===== config.mk =====
export PLATFORM = ihp-sg13g2
export DESIGN_NAME = lsu_bus_master_flat
export DESIGN_NICKNAME = d
export VERILOG_FILES = /design/src/rtl/lsu_pkg.sv /design/src/rtl/lsu_bus_master_if.sv /design/src/rtl/lsu_load_align.sv /design/src/rtl/lsu_bus_master.sv /design/src/flat_wrapper.sv
export SDC_FILE = /design/constraint.sdc
export NUM_CORES = 1
export LEC_CHECK = 0
export BUFFER_PORTS_ARGS = -buffer_cell sg13g2_buf_2
export CORE_UTILIZATION = 47
export DETAILED_ROUTE_END_ITERATION = 10
export GPL_TIMING_DRIVEN = 0
export PLACE_DENSITY_LB_ADDON = 0.05
export SYNTH_ARGS = -nofsm -noshare
export SYNTH_HDL_FRONTEND = slang
export SYNTH_HIERARCHICAL = 1
export SYNTH_SLANG_ARGS = --single-unit

===== constraint.sdc =====
create_clock -name clk -period 4.9 [get_ports clk]
set_input_delay 0.49 -clock clk [delete_from_list [all_inputs] [get_ports clk]]
set_output_delay 0.49 -clock clk [all_outputs]
set_load 0.02 [all_outputs]

===== src/rtl/lsu_pkg.sv =====
// lsu_pkg: access size encodings, FSM states and size-to-byte-count helper for the LSU bus master
package lsu_pkg;
  localparam logic [1:0] SZ_B = 2'd0;
  localparam logic [1:0] SZ_H = 2'd1;
  localparam logic [1:0] SZ_W = 2'd2;
  localparam logic [1:0] SZ_D = 2'd3;
  typedef enum logic [1:0] {IDLE, BEAT1, BEAT2, RESP} state_t;
  function automatic int bytes_of(logic [1:0] size);
    return 1 << size;
  endfunction
endpackage


===== src/rtl/lsu_bus_master_if.sv =====
// lsu_bus_master_if: sequencer request/response and memory bus signals; master = LSU side, slave = environment side
interface lsu_bus_master_if #(parameter int XLEN = 32);
  logic req_valid, req_ready, req_we, req_signed;
  logic [1:0] req_size;
  logic [XLEN-1:0] req_addr, req_wdata;
  logic rsp_valid, rsp_err;
  logic [XLEN-1:0] rsp_rdata;
  logic bus_req, bus_we, bus_ack, bus_err;
  logic [XLEN-1:0] bus_addr, bus_wdata, bus_rdata;
  logic [XLEN/8-1:0] bus_wstrb;
  modport master (
    input req_valid, req_we, req_size, req_signed, req_addr, req_wdata, bus_ack, bus_rdata, bus_err,
    output req_ready, rsp_valid, rsp_rdata, rsp_err, bus_req, bus_we, bus_addr, bus_wstrb, bus_wdata
  );
  modport slave (
    output req_valid, req_we, req_size, req_signed, req_addr, req_wdata, bus_ack, bus_rdata, bus_err,
    input req_ready, rsp_valid, rsp_rdata, rsp_err, bus_req, bus_we, bus_addr, bus_wstrb, bus_wdata
  );
endinterface


===== src/rtl/lsu_load_align.sv =====
// lsu_load_align: gathers load bytes from beats lo/hi starting at lane off, right-justifies, then sign/zero-extends from size -> data
module lsu_load_align import lsu_pkg::*; #(parameter int XLEN = 32) (
  input  logic [XLEN-1:0]            lo,
  input  logic [XLEN-1:0]            hi,
  input  logic [$clog2(XLEN/8)-1:0]  off,
  input  logic [1:0]                 size,
  input  logic                       sgn,
  output logic [XLEN-1:0]            data
);
  logic [XLEN-1:0] raw, mask, top;
  always_comb begin
    raw = XLEN'({hi, lo} >> {off, 3'b000});
    mask = bytes_of(size) * 8 >= XLEN ? '0 : {XLEN{1'b1}} << (bytes_of(size) * 8);
    top = bytes_of(size) * 8 >= XLEN ? {1'b1, {(XLEN-1){1'b0}}} : ~mask & (mask >> 1);
    data = (raw & ~mask) | (sgn && |(raw & top) ? mask : '0);
  end
endmodule


===== src/rtl/lsu_bus_master.sv =====
// lsu_bus_master: load/store bus master with ack handshake, timeout and two-beat misaligned split; ports clk, rst (async high), bus (request/response + memory bus)
module lsu_bus_master import lsu_pkg::*; #(
  parameter int XLEN = 32,
  parameter int TIMEOUT = 255
) (
  input logic clk,
  input logic rst,
  lsu_bus_master_if.master bus
);
  localparam int NB = XLEN / 8;
  localparam int OW = $clog2(NB);
  localparam int SW = 2 * NB;
  state_t state, state_n;
  logic [XLEN-1:0] addr_q, wdata_q, b1_q, b1_n, rdata_q, rdata_n, ld_data, base;
  logic [1:0] size_q;
  logic we_q, sgn_q, err_q, err_n, split, illegal;
  logic [31:0] cnt, cnt_n;
  logic [OW-1:0] off;
  logic [2*XLEN-1:0] st_data;
  logic [SW-1:0] st_strb;
  assign off = addr_q[OW-1:0];
  assign base = {addr_q[XLEN-1:OW], {OW{1'b0}}};
  assign split = int'(off) + bytes_of(size_q) > NB;
  assign illegal = XLEN == 32 && bus.req_size == SZ_D;
  // lower half feeds beat1 lanes, upper half holds the bytes that spill into beat2
  assign st_data = {{XLEN{1'b0}}, wdata_q} << {off, 3'b000};
  assign st_strb = SW'((1 << bytes_of(size_q)) - 1) << off;
  // beat1 data arrives live on BEAT1 ack; on BEAT2 ack it comes from the captured copy
  lsu_load_align #(.XLEN(XLEN)) u_align (
    .lo(state == BEAT1 ? bus.bus_rdata : b1_q),
    .hi(bus.bus_rdata),
    .off(off),
    .size(size_q),
    .sgn(sgn_q),
    .data(ld_data)
  );
  always_ff @(posedge clk or posedge rst)
    if (rst) begin
      state <= IDLE;
      cnt <= '0;
      err_q <= 1'b0;
      b1_q <= '0;
      rdata_q <= '0;
      addr_q <= '0;
      wdata_q <= '0;
      size_q <= '0;
      we_q <= 1'b0;
      sgn_q <= 1'b0;
    end else begin
      state <= state_n;
      cnt <= cnt_n;
      err_q <= err_n;
      b1_q <= b1_n;
      rdata_q <= rdata_n;
      if (state == IDLE && bus.req_valid) begin
        addr_q <= bus.req_addr;
        wdata_q <= bus.req_wdata;
        size_q <= bus.req_size;
        we_q <= bus.req_we;
        sgn_q <= bus.req_signed;
      end
    end
  always_comb begin
    state_n = state;
    cnt_n = cnt;
    err_n = err_q;
    b1_n = b1_q;
    rdata_n = rdata_q;
    bus.req_ready = state == IDLE;
    bus.bus_req = state == BEAT1 || state == BEAT2;
    bus.bus_we = bus.bus_req && we_q;
    bus.bus_addr = state == BEAT1 ? base : state == BEAT2 ? base + XLEN'(NB) : '0;
    bus.bus_wstrb = !we_q ? '0 : state == BEAT1 ? st_strb[NB-1:0] : state == BEAT2 ? st_strb[SW-1:NB] : '0;
    bus.bus_wdata = !we_q ? '0 : state == BEAT1 ? st_data[XLEN-1:0] : state == BEAT2 ? st_data[2*XLEN-1:XLEN] : '0;
    bus.rsp_valid = state == RESP;
    bus.rsp_rdata = bus.rsp_valid ? rdata_q : '0;
    bus.rsp_err = bus.rsp_valid && err_q;
    if (state == IDLE && bus.req_valid) begin
      state_n = illegal ? RESP : BEAT1;
      err_n = illegal;
      rdata_n = '0;
      cnt_n = '0;
    end else if (bus.bus_req && bus.bus_ack) begin
      cnt_n = '0;
      b1_n = bus.bus_rdata;
      err_n = bus.bus_err;
      state_n = state == BEAT1 && !bus.bus_err && split ? BEAT2 : RESP;
      rdata_n = we_q || bus.bus_err ? '0 : ld_data;
    end else if (bus.bus_req) begin
      cnt_n = cnt + 1;
      if (TIMEOUT != 0 && cnt_n == 32'(TIMEOUT)) begin
        state_n = RESP;
        err_n = 1'b1;
        rdata_n = '0;
      end
    end else if (state == RESP) state_n = IDLE;
  end
endmodule


===== src/flat_wrapper.sv =====
// flat-port wrapper written by rule: the top's interface ports become plain ports
module lsu_bus_master_flat import lsu_pkg::*;
#(
  parameter int XLEN = 32,
  parameter int TIMEOUT = 255
)
  (clk, rst, bus_req_valid, bus_req_we, bus_req_size, bus_req_signed, bus_req_addr, bus_req_wdata, bus_bus_ack, bus_bus_rdata, bus_bus_err, bus_req_ready, bus_rsp_valid, bus_rsp_rdata, bus_rsp_err, bus_bus_req, bus_bus_we, bus_bus_addr, bus_bus_wstrb, bus_bus_wdata);
  lsu_bus_master_if #(.XLEN(XLEN)) bus_i ();
  input logic clk;
  input logic rst;
  input wire logic [$bits(bus_i.req_valid)-1:0] bus_req_valid;
  input wire logic [$bits(bus_i.req_we)-1:0] bus_req_we;
  input wire logic [$bits(bus_i.req_size)-1:0] bus_req_size;
  input wire logic [$bits(bus_i.req_signed)-1:0] bus_req_signed;
  input wire logic [$bits(bus_i.req_addr)-1:0] bus_req_addr;
  input wire logic [$bits(bus_i.req_wdata)-1:0] bus_req_wdata;
  input wire logic [$bits(bus_i.bus_ack)-1:0] bus_bus_ack;
  input wire logic [$bits(bus_i.bus_rdata)-1:0] bus_bus_rdata;
  input wire logic [$bits(bus_i.bus_err)-1:0] bus_bus_err;
  output wire logic [$bits(bus_i.req_ready)-1:0] bus_req_ready;
  output wire logic [$bits(bus_i.rsp_valid)-1:0] bus_rsp_valid;
  output wire logic [$bits(bus_i.rsp_rdata)-1:0] bus_rsp_rdata;
  output wire logic [$bits(bus_i.rsp_err)-1:0] bus_rsp_err;
  output wire logic [$bits(bus_i.bus_req)-1:0] bus_bus_req;
  output wire logic [$bits(bus_i.bus_we)-1:0] bus_bus_we;
  output wire logic [$bits(bus_i.bus_addr)-1:0] bus_bus_addr;
  output wire logic [$bits(bus_i.bus_wstrb)-1:0] bus_bus_wstrb;
  output wire logic [$bits(bus_i.bus_wdata)-1:0] bus_bus_wdata;
  assign bus_i.req_valid = bus_req_valid;
  assign bus_i.req_we = bus_req_we;
  assign bus_i.req_size = bus_req_size;
  assign bus_i.req_signed = bus_req_signed;
  assign bus_i.req_addr = bus_req_addr;
  assign bus_i.req_wdata = bus_req_wdata;
  assign bus_i.bus_ack = bus_bus_ack;
  assign bus_i.bus_rdata = bus_bus_rdata;
  assign bus_i.bus_err = bus_bus_err;
  assign bus_req_ready = bus_i.req_ready;
  assign bus_rsp_valid = bus_i.rsp_valid;
  assign bus_rsp_rdata = bus_i.rsp_rdata;
  assign bus_rsp_err = bus_i.rsp_err;
  assign bus_bus_req = bus_i.bus_req;
  assign bus_bus_we = bus_i.bus_we;
  assign bus_bus_addr = bus_i.bus_addr;
  assign bus_bus_wstrb = bus_i.bus_wstrb;
  assign bus_bus_wdata = bus_i.bus_wdata;
  lsu_bus_master #(.XLEN(XLEN), .TIMEOUT(TIMEOUT)) u_core (.clk(clk), .rst(rst), .bus(bus_i));
endmodule

==> run_results.csv, run 1 <==
group,metric,value,unit
logic_synthesis,yosys.area.top_type,"dfrbpq_1",
timing,fin_setup_tns,0,ns
clock_network,clk_latency,0.38,ns
logic_synthesis,synth_common_cells,"dfrbpq_1 (167), mux2_1 (157), nand2_1 (123), o21ai_1 (95), buf_1 (83)",
floorplanning,taps,0,
drt,first_pass_iters,5,
place,port_buffers,207,
layout,syn2layout_area_growth,21.4,%
power,leakage,1220,nW
drt,drc_errors,0,
clock_network,numCtsBuffers,49,
timing,layout_min_cycle_time,2.70,ns
worst_setup_path,worst_path_largest_cell_delay,0.25,ns
layout,stdcell_count,1467,
floorplanning,die_area,56400,sq um
timing,hold_violations,0,
logic_synthesis,yosysMostFrequentCell,"dfrbpq_1",
worst_setup_path,slowest_stage,"nor2b_1",
worst_setup_path,arrival,2.21,ns
outcome,violations,"max-fanout violations",
clock_network,max-clock-path-buffers,3,
timing,rsz0062_at_grt,"no",
worst_setup_path,crit_fanout,8,
timing,holdWs,0.288,ns
floorplanning,initial_core_util,47.6,%
timing,max_freq,370,MHz
timing,final_max_slew_viol_count,0,
place,placed_cell_area,21900,sq um
power,p_per_area,327,nW/um^2
drt,wl_metal3,22600,um
worst_setup_path,crit_required,4.41,ns
timing,slew_headroom,81.9,%
clock_network,cts_setup_buffers,0,
outcome,outcome,"finished with violations",
clock_network,cts_root_buf,"buf_8",
timing,worstMarginPinSlew,0.453,ns
layout,antenna_cells,0,
layout,multi_input_area,9970,sq um
clock_network,clock_sinks,167,
place,dp_cells,1411,
drt,vias_per_cell,6.41,
floorplanning,ioPinCount,210,
floorplanning,chipHeight,238,um
worst_setup_path,criticalPathCategory,"reg -> out",
logic_synthesis,synth_cell_type_count,35,
clock_network,holdBufCountCts,0,
job,drv_cap,0,
logic_synthesis,syn_area_per_cell,17.4,sq um
worst_setup_path,start_kind,"register",
worst_setup_path,crit_chain,"buf_2 > buf_1 > nor2b_1 > and2_1 > buf_1 > buf_1 > and2_1 > buf_1 > a22oi_1 > nor2b_1 > buf_2",
drt,drtIter0Drc,563,
worst_setup_path,cp_common_cell,"buf_1",
clock_network,cts.clk_slew.worst_paths,0.02,ns
drt,vias,9405,
layout,seq_area,8180,sq um
timing,setup_violations,0,
layout,design_area,23400,sq um
layout,utilization,57.8,%
logic_synthesis,yosysTopAreaCellShare,42.4,%
worst_setup_path,cpLargestDelayFamily,"buffers and inverters",
logic_synthesis,synthTopCellsByArea,"dfrbpq_1 (42%), mux2_1 (15%), mux4_1 (6.7%), nand2_1 (4.6%), o21ai_1 (4.5%)",
layout,nNetsFinal,1567,
logic_synthesis,netlist_area,19300,sq um
drt,wirelength_metal2,23900,um
floorplanning,core_area,40500,sq um
logic_synthesis,synth_flop_cell,"dfrbpq_1",
global_route,grt_max_degree,17,
drt,routed_wl,47500,um
drt,ant_nets,0,
power,peakVddDrop,2.99,mV
timing,drv_fanout,1,
timing,finClkSkew,0.00770,ns
layout,final_layout_size_suffix_gt1_share,19.4,%
min_path,hold_class,"reg -> reg",
clock_network,cts_tree,"done",
global_route,grt_overflow,0,
drt,routedWlPerCell,32.4,um
clock_network,cts_resized,0,
logic_synthesis,yosysWarnings,5,
global_route,antenna_found_initial,0,
logic_synthesis,netlist_instances,1106,
layout,fill_cells,2202,
floorplanning,die_w,238,um
worst_setup_path,endpoint_kind,"primary output",
drt,metal4_length,1020,um
logic_synthesis,seq_area_frac_synth,42.4,%
global_route,grt_first_pass_wirelength,71100,um
timing,timing.final.crit_share,55.1,%
clock_network,htreeDepth,5,
global_route,grt_use_total,11.1,%
place,place_hpwl,37200,um
floorplanning,fp-row-count,53,
place,globalplace.congestion,0.588,
worst_setup_path,path_buf_inv,6,
logic_synthesis,synth-seq-cells,167,
global_route,grt_pass1_vias,9918,
## state kept, by name (all words and copies together) (netlist names)
name            cells
u_core/cnt         32
u_core/addr_q      32
u_core/we_q         1
u_core/err_q        1
u_core/state        2
u_core/b1_q        32
u_core/wdata_q     32
u_core/size_q       2
u_core/rdata_q     32
u_core/sgn_q        1
## layout by cell type, fill, tap and decap left out, types with 4 or more instances in the layout
cell type  synthesis  routed
a21o_1            36      36
a21oi_1           30      30
a22oi_1           28      28
and2_1            68      68
and4_1             5       5
buf_1             83     180
buf_16             0      16
buf_2              9     216
buf_4              6       6
buf_8             10      43
dfrbpq_1         167     167
inv_1             20      27
mux2_1           157     157
mux4_1            34      34
nand2_1          123     123
nand2b_1           8       8
nand3_1           21      21
nand4_1           17      17
nor2_1            57      57
nor2b_1           39      39
nor3_1            20      20
nor4_1            11      11
o21ai_1           95      95
or2_1              7       7
or3_1              4       4
xnor2_1           17      17
xor2_1            19      19
## tightest hold or removal path: stages (launching register included)
cell      delay (ns)
dfrbpq_1        0.17
nand2_1         0.04
o21ai_1         0.05
## final cells by class
type | count | area share, %
Multi-Input combinational cell | 810 | 42.6
Sequential cell | 167 | 35.0
Timing Repair Buffer | 304 | 11.0
Clock buffer | 49 | 6.43
Buffer | 108 | 4.30
Inverter | 20 | 0.465
Clock inverter | 7 | 0.163
Tie cell | 2 | 0.0620
## final timing paths
check / start / endpoint / slack, ns / cells past startpoint
hold reg to reg: u_core/rdata_q[7] / u_core/rdata_q[7] / 0.29 / 2
max in group asynchronous: rst / u_core/rdata_q[13] / 3.59 / 6
setup / recovery: u_core/state[1] / bus_bus_wdata[21] / 2.20 / 11
setup reg to reg: u_core/state[0] / u_core/rdata_q[22] / 2.53 / 14
min in group asynchronous: rst / u_core/err_q / 0.60 / 4
hold / removal: u_core/rdata_q[7] / u_core/rdata_q[7] / 0.29 / 2
## layer usage
layer	track usage, %	part of all wire (%)	vias to the layer above
Metal5	0	0.038	-
Metal4	0.116	2.1	2
Metal3	18.7	47	164
Metal2	26.2	50	4476
Metal1	-	-	4763
## power by group
| group | total (W) | switching, W | internal, W |
|---|---|---|---|
| Combinational | 0.00335 | 0.00169 | 0.00166 |
| Sequential | 0.00286 | 0.000272 | 0.00259 |
| Clock | 0.00144 | 0.000468 | 0.000973 |
| Total | 0.00766 | 0.00243 | 0.00523 |
## cells by family (layout without fill, tap and decap cells)
group           after synthesis  count (layout)  share of synthesized area (%)
compound gates              191             191                           9.98
buf+inv                     128             488                           5.79
flops                       167             167                           42.4
xor+xnor                     36              36                           2.71
other cells                   1               2                         0.0377
simple gates                391             391                           17.4
mux                         192             192                           21.6
## stage by stage
| stage | power, W | worst slack, ns |
|---|---|---|
| final | 0.00766 | 2.20 |
| after CTS | 0.00766 | 2.23 |
| after global placement | 0.00605 | 0.0439 |
| after global routing | 0.00806 | 2.06 |
| after detailed placement | 0.00621 | 2.52 |
| after floorplan | 0.00518 | 1.36 |
No activity file was read; power rests on OpenSTA's default activity.
==> inputs of run 2 (changes only) <==
--- a/config.mk
+++ b/config.mk
@@ -5,6 +5,7 @@
 export SDC_FILE = /design/constraint.sdc
 export NUM_CORES = 1
 export LEC_CHECK = 0
+export ABC_AREA = 1
 export BUFFER_PORTS_ARGS = -buffer_cell sg13g2_buf_2
 export CORE_UTILIZATION = 47
 export DETAILED_ROUTE_END_ITERATION = 10
==> constraint.sdc (replaced) <==
create_clock -name clk -period 2.5 [get_ports clk]
set_input_delay 0.25 -clock clk [delete_from_list [all_inputs] [get_ports clk]]
set_output_delay 0.25 -clock clk [all_outputs]
set_load 0.02 [all_outputs]
==> run 2 against run 1 <==
Against the previous run: the run ends with max-fanout violations, negative setup slack unresolved; routed wire length rose by 17%; clock skew barely moved; critical endpoint is now bus_bus_addr[31]; critical path depth rose by 13; cell count rose by 36%; sequential power rose by 91%; design area rose by 7.6%; count of clock-buffer cells in the layout did not move; utilization rose by 4.4 points; non-clock buffer count rose by 153; synthesized cell count rose by 32%; largest cell class unchanged.
==> run_results.csv, run 2 <==
group,metric,value,unit
outcome,outcome,"finished with violations",
outcome,violations,"max-fanout violations, negative setup slack",
place,port_buffers,207,
logic_synthesis,yosysWarnings,5,
drt,metal4_length,3650,um
worst_setup_path,endpoint_kind,"primary output",
drt,drtIter0Drc,945,
logic_synthesis,yosysMostFrequentCell,"nand2_1",
timing,timing.final.ws_setup,-0.398,ns
place,placed_cell_area,21900,sq um
min_path,hold_class,"in -> reg",
logic_synthesis,synth_flop_cell,"dfrbpq_1",
timing,worstMarginPinSlew,0.612,ns
floorplanning,die_area,56300,sq um
place,dp_slack,-0.835,ns
min_path,hold_path.startpoint,"bus_req_addr[18]",
timing,rsz0062_at_grt,"yes",
place,dp_cells,1782,
clock_network,htreeDepth,5,
power,peakVddDrop,19.2,mV
clock_network,clock_sinks,167,
power,p_clk_share,19.6,%
power,leakage,1110,nW
drt,first_pass_iters,5,
floorplanning,initial_core_util,47.5,%
drt,drc_errors,0,
power,p_switching,0.00520,W
drt,wl_metal3,24500,um
floorplanning,core_area,40500,sq um
clock_network,numCtsBuffers,49,
floorplanning,fp-row-count,53,
layout,layout_common_cells,"buf_1 (320), buf_2 (225), nand2_1 (222)",
global_route,grt_max_degree,17,
timing,max_freq,345,MHz
layout,fill_cells,2228,
power,p_seq_share,37.8,%
floorplanning,die_w,237,um
worst_setup_path,crit_fanout,3,
power,combPwrFrac,42.6,%
power,p_per_area,574,nW/um^2
min_path,whs_endpoint,"u_core/addr_q[18]",
logic_synthesis,synth-seq-cells,167,
worst_setup_path,start_kind,"register",
worst_setup_path,arrival,2.65,ns
global_route,grt_first_pass_wirelength,86600,um
drt,wirelength_metal2,27300,um
timing,slew_headroom,75.6,%
worst_setup_path,crit_required,2.25,ns
clock_network,holdBufCountCts,0,
place,globalplace.congestion,0.568,
logic_synthesis,syn_area_per_cell,13.1,sq um
floorplanning,chipHeight,237,um
global_route,grt_use_total,13.4,%
drt,ant_nets,0,
drt,vias_per_cell,5.95,
logic_synthesis,synthTopCellsByArea,"dfrbpq_1 (43%), a21oi_1 (9.1%), nand2_1 (8.9%), nor2_1 (6.8%), o21ai_1 (5.2%)",
floorplanning,ioPinCount,210,
logic_synthesis,yosysTopAreaCellShare,42.5,%
global_route,grt_overflow,0,
drt,routedWlPerCell,27.8,um
layout,design_area,25200,sq um
timing,drv_fanout,1,
worst_setup_path,worstRegToRegCells,23,
drt,routed_wl,55500,um
clock_network,max-clock-path-buffers,3,
timing,layout_min_cycle_time,2.90,ns
job,drv_cap,0,
worst_setup_path,timing.rr.start,"u_core/cnt[1]",
global_route,grt_pass1_vias,12400,
layout,stdcell_count,1997,
logic_synthesis,netlist_instances,1464,
logic_synthesis,seq_area_frac_synth,42.5,%
layout,nNetsFinal,2097,
drt,vias,11900,
power,swShare,36.0,%
timing,setup_violations,45,
clock_network,cts_root_buf,"buf_8",
logic_synthesis,synth_cell_type_count,32,
power,internal_power,0.00925,W
logic_synthesis,netlist_area,19200,sq um
clock_network,clk_latency,0.38,ns
timing,timing.final.crit_share,116,%
timing,finClkSkew,0.00728,ns
layout,syn2layout_area_growth,30.8,%
timing,holdWs,0.0489,ns
timing,hold_violations,0,
logic_synthesis,synth_common_cells,"nand2_1 (235), a21oi_1 (194), nor2_1 (181), dfrbpq_1 (167), inv_1 (156)",
floorplanning,taps,0,
worst_setup_path,regToRegSetupSlack,-0.28,ns
layout,antenna_cells,0,
clock_network,cts.clk_slew.worst_paths,0.03,ns
min_path,hold_depth,3,
clock_network,cts_tree,"done",
global_route,antenna_found_initial,0,
timing,final_max_slew_viol_count,0,
layout,mostFrequentLayoutCell,"buf_1",
worst_setup_path,r2r-end,"u_core/rdata_q[13]",
layout,final_layout_size_suffix_gt1_share,22.9,%
place,place_hpwl,42100,um
worst_setup_path,criticalPathCategory,"reg -> out",
logic_synthesis,yosys.area.top_type,"dfrbpq_1",
run 2: cell count changes after synthesis, sizes merged, moves of 17 or more:
cell   before  now
a21o       36    0
a21oi      30  195
a22oi      28   11
and2       68    6
buf       108   87
inv        20  160
mux2      158   20
mux4       34    0
nand2     123  321
nand3      21   57
nor2       57  191
nor3       21   45
xor2       19    1
run 2: cell type report:
cell class              instances  area (sq um)  share of cell area, %
repair buffers                477          4100                   16.3
clock buffers                  49          1500                   5.97
clock inverters                 7          38.1                  0.151
plain buffers                  88           900                   3.57
inverters                     160           902                   3.58
multi-input cells            1047          9530                   37.9
flip-flops and latches        167          8200                   32.5
tie cells                       2          14.5                 0.0576
run 2: worst max path at each step:
stage	slack (ns)	cells past startpoint	end	startpoint
floorplan	-0.007	21	u_core/rdata_q[0]	u_core/cnt[0]
global placement	-0.50	21	u_core/rdata_q[3]	u_core/cnt[0]
detailed placement	-0.83	22	u_core/rdata_q[3]	u_core/cnt[0]
CTS	-0.38	23	bus_bus_addr[31]	u_core/addr_q[2]
global route	-0.57	24	bus_bus_addr[31]	u_core/addr_q[3]
finish	-0.40	24	bus_bus_addr[31]	u_core/addr_q[3]
run 2: kinds of logic (layout without fill, tap and decap cells):
group | Yosys count | after routing | synth area share [%]
other | 1 | 2 | 0.0377
AND/OR/NAND/NOR | 694 | 694 | 30.2
flip-flops | 167 | 167 | 42.5
XOR/XNOR | 11 | 11 | 0.830
AO/OA/AOI/OAI | 322 | 322 | 15.4
buffers and inverters | 249 | 781 | 9.08
multiplexers | 20 | 20 | 1.89
run 2: worst max-delay path: stages (launching register included):
cell and delay [ns]:
dfrbpq_2 0.19, nand2_2 0.07, nor3_2 0.11, nand2_2 0.09, nor2_2 0.08, nand3_1 0.12, nor2_2 0.09, buf_2 0.09
nand2_2 0.06, nor3_2 0.10, nand2_2 0.07, nor2_2 0.07, inv_2 0.04, nor3_2 0.11, nand2_2 0.08, nor2_2 0.09
nand2_2 0.07, nor2_2 0.06, nand3_1 0.13, nor3_2 0.10, and2_1 0.13, nand2_2 0.06, o21ai_1 0.09, a21oi_1 0.05
buf_2 0.11
run 2: stage by stage:
| step | power, W | util [%] | TNS [ns] |
|---|---|---|---|
| floorplan | 0.00896 | - | -0.193 |
| global placement | 0.0107 | 52.2 | -31.90 |
| detailed placement | 0.0111 | 54.2 | -26.37 |
| CTS | 0.0144 | 63.1 | -10.61 |
| global route | 0.0153 | 62.2 | -20.71 |
| finish | 0.0145 | 62.2 | -11.19 |
run 2: layer usage:
layer / share of wire, % / vias up / global-route usage [%]
Metal3: 44 / 518 / 20.5
Metal1: - / 5937 / -
Metal4: 6.6 / 12 / 1.49
Metal2: 49 / 5424 / 32.9
Metal5: 0.13 / - / 0
run 2: power groups by stage:
stage	Clock [W]	Combinational [W]	Sequential, W
after floorplan	0	0.00364	0.00532
after global placement	0	0.00526	0.00547
after detailed placement	0	0.00563	0.00547
after CTS	0.00285	0.00607	0.00545
after global routing	0.00298	0.00676	0.00555
final	0.00283	0.00616	0.00546
run 2: what timing repair did:
item | 4_1_cts | 5_1_grt
gates resized for setup | 53 | 37
pin swaps | 42 | 53
setup buffers | 237 | 40
setup endpoints to repair | 44 | 80
==> inputs of run 3 (changes only) <==
--- a/config.mk
+++ b/config.mk
@@ -5,7 +5,6 @@
 export SDC_FILE = /design/constraint.sdc
 export NUM_CORES = 1
 export LEC_CHECK = 0
-export ABC_AREA = 1
 export BUFFER_PORTS_ARGS = -buffer_cell sg13g2_buf_2
 export CORE_UTILIZATION = 47
 export DETAILED_ROUTE_END_ITERATION = 10
==> run 3 against run 2 <==
Against the previous run: the flow finishes with violations (max-fanout violations); sequential power up 3%; critical path type is now reg -> reg; die area up 0.12%; clock power about the same; combinational power up 6.5%; critical path depth down 10; design area down 6.9%; sequential cell count unchanged.
==> run_results.csv, run 3 (same netlist as run 1, synthesis figures left out) <==
group,metric,value,unit
outcome,outcome,"finished with violations",
outcome,violations,"max-fanout violations",
clock_network,holdBufCountCts,0,
layout,stdcell_count,1469,
min_path,whs_endpoint,"u_core/addr_q[16]",
timing,worstMarginPinSlew,0.425,ns
worst_setup_path,cp_common_cell,"buf_1",
place,place_hpwl,37000,um
clock_network,cts_root_buf,"buf_8",
power,p_per_area,640,nW/um^2
clock_network,clock_sinks,167,
drt,drtIter0Drc,511,
worst_setup_path,regToRegSetupSlack,0.15,ns
timing,rsz0062_at_grt,"no",
power,p_switching,0.00475,W
worst_setup_path,start_kind,"register",
power,p_seq_share,37.4,%
timing,drv_fanout,1,
global_route,grt_max_degree,17,
timing,final_max_slew_viol_count,0,
layout,syn2layout_area_growth,21.6,%
worst_setup_path,crit_start,"u_core/state[0]",
global_route,antenna_found_initial,0,
worst_setup_path,r2r-end,"u_core/rdata_q[27]",
power,swShare,31.7,%
clock_network,clk_latency,0.38,ns
worst_setup_path,crit_chain,"buf_1 > nand2b_1 > buf_1 > buf_1 > buf_1 > buf_2 > mux2_1 > mux4_1 > mux2_2 > buf_8 > buf_1 > a21o_1 > nand2_1 > o21ai_1",
drt,routedWlPerCell,31.8,um
clock_network,cts_resized,0,
layout,layout_common_cells,"buf_2 (220), buf_1 (178), dfrbpq_1 (167)",
floorplanning,core_area,40500,sq um
timing,max_freq,426,MHz
timing,layout_min_cycle_time,2.35,ns
worst_setup_path,endpoint_kind,"register",
timing,slew_headroom,83.0,%
floorplanning,chipHeight,238,um
floorplanning,die_area,56400,sq um
min_path,hold_class,"in -> reg",
timing,setup_violations,0,
job,drv_cap,0,
place,dp_cells,1411,
worst_setup_path,worst_path_largest_cell_delay,0.25,ns
drt,vias_per_cell,6.34,
clock_network,cts_tree,"done",
layout,antenna_cells,0,
layout,utilization,57.9,%
clock_network,max-clock-path-buffers,3,
place,globalplace.congestion,0.576,
clock_network,cts_setup_buffers,0,
worst_setup_path,slowest_stage,"mux2_1",
timing,holdWs,0.0604,ns
drt,ant_nets,0,
floorplanning,ioPinCount,210,
drt,routed_wl,46700,um
timing,timing.final.crit_share,93.9,%
power,p_clk_share,18.9,%
clock_network,cts.clk_slew.worst_paths,0.03,ns
drt,wirelength_metal2,23000,um
floorplanning,taps,0,
worst_setup_path,crit_required,2.74,ns
clock_network,htreeDepth,5,
timing,finClkSkew,0.0160,ns
global_route,grt_first_pass_wirelength,69800,um
drt,wl_metal3,22200,um
power,peakVddDrop,7.82,mV
floorplanning,initial_core_util,47.6,%
worst_setup_path,timing.rr.start,"u_core/state[0]",
power,combPwrFrac,43.7,%
layout,nNetsFinal,1569,
floorplanning,die_w,238,um
global_route,grt_use_total,10.9,%
clock_network,numCtsBuffers,49,
power,leakage,1220,nW
worst_setup_path,criticalPathCategory,"reg -> reg",
timing,hold_violations,0,
global_route,grt_pass1_vias,9842,
worst_setup_path,crit_fanout,8,
min_path,hold_path.startpoint,"bus_req_addr[16]",
drt,drc_errors,0,
drt,routed.top_layer,"Metal5",
power,internal_power,0.0103,W
min_path,hold_depth,2,
worst_setup_path,arrival,2.59,ns
worst_setup_path,worstRegToRegCells,14,
power,p_total,0.0150,W
global_route,grt_overflow,0,
layout,final_layout_size_suffix_gt1_share,19.9,%
drt,metal4_length,1430,um
drt,first_pass_iters,5,
floorplanning,fp-row-count,53,
place,port_buffers,207,
drt,vias,9319,
layout,mostFrequentLayoutCell,"buf_2",
-- run 3: cell types whose count changed in the layout (fill, tap and decap cells not counted), moves of 18 or more --
cell / before / now
and2_1: 5 / 68
xor2_1: 1 / 19
mux2_1: 20 / 157
a21oi_1: 193 / 30
mux4_1: 0 / 34
buf_1: 320 / 178
nand3_1: 57 / 21
nor3_2: 27 / 1
nor2_1: 175 / 57
nand2_1: 222 / 123
a21o_1: 0 / 36
inv_1: 156 / 26
nand2_2: 99 / 0
-- run 3: how the worst max path moves through the flow --
stage                                     to  slack [ns]  cells after the start
after floorplan             u_core/addr_q[0]        0.60                      1
after global placement     u_core/rdata_q[6]       -0.12                      2
after detailed placement  u_core/rdata_q[27]        0.25                     13
after CTS                  bus_bus_wdata[16]        0.07                     11
after global routing       bus_bus_wdata[27]       0.001                     10
final                     u_core/rdata_q[27]        0.15                     14
-- run 3: critical path, delay by kind of cell (launching register included) --
kind | cells | cell delay, ns
AO/OA/AOI/OAI | 2 | 0.21
buffers and inverters | 7 | 1.07
flip-flops | 1 | 0.16
multiplexers | 3 | 0.65
AND/OR/NAND/NOR | 2 | 0.10
-- run 3: layout make-up --
| cell class | instances | area (sq um) |
|---|---|---|
| clock buffer | 49 | 1500 |
| sequential | 167 | 8180 |
| clock inverter | 7 | 38.1 |
| timing repair buffer | 306 | 2600 |
| inverter | 20 | 111 |
| buffer | 108 | 1010 |
| fill | 2201 | 17000 |
| multi-input combinational | 810 | 9990 |
| tie | 2 | 14.5 |
-- run 3: metrics by stage --
step | setup slack [ns] | instance area, sq um | setup TNS (ns)
after global routing | 0.00135 | 23400 | 0
after detailed placement | 0.250 | 21900 | 0
after floorplan | 0.596 | 19300 | 0
after global placement | -0.121 | 21200 | -12.46
after CTS | 0.0722 | 23400 | 0
final | 0.153 | 23400 | 0
-- run 3: routing by layer --
metal | vias up | track usage [%]
Metal3 | 188 | 18.5
Metal1 | 4763 | -
Metal4 | 2 | 0.386
Metal2 | 4366 | 25.2
Metal5 | - | 0
-- run 3: power groups by stage --
stage	Clock (W)	Sequential, W	Combinational, W
final	0.00284	0.00561	0.00656
after CTS	0.00285	0.00561	0.00654
after global routing	0.00299	0.00569	0.00710
after detailed placement	0	0.00563	0.00651
after global placement	0	0.00563	0.00619
after floorplan	0	0.00545	0.00467
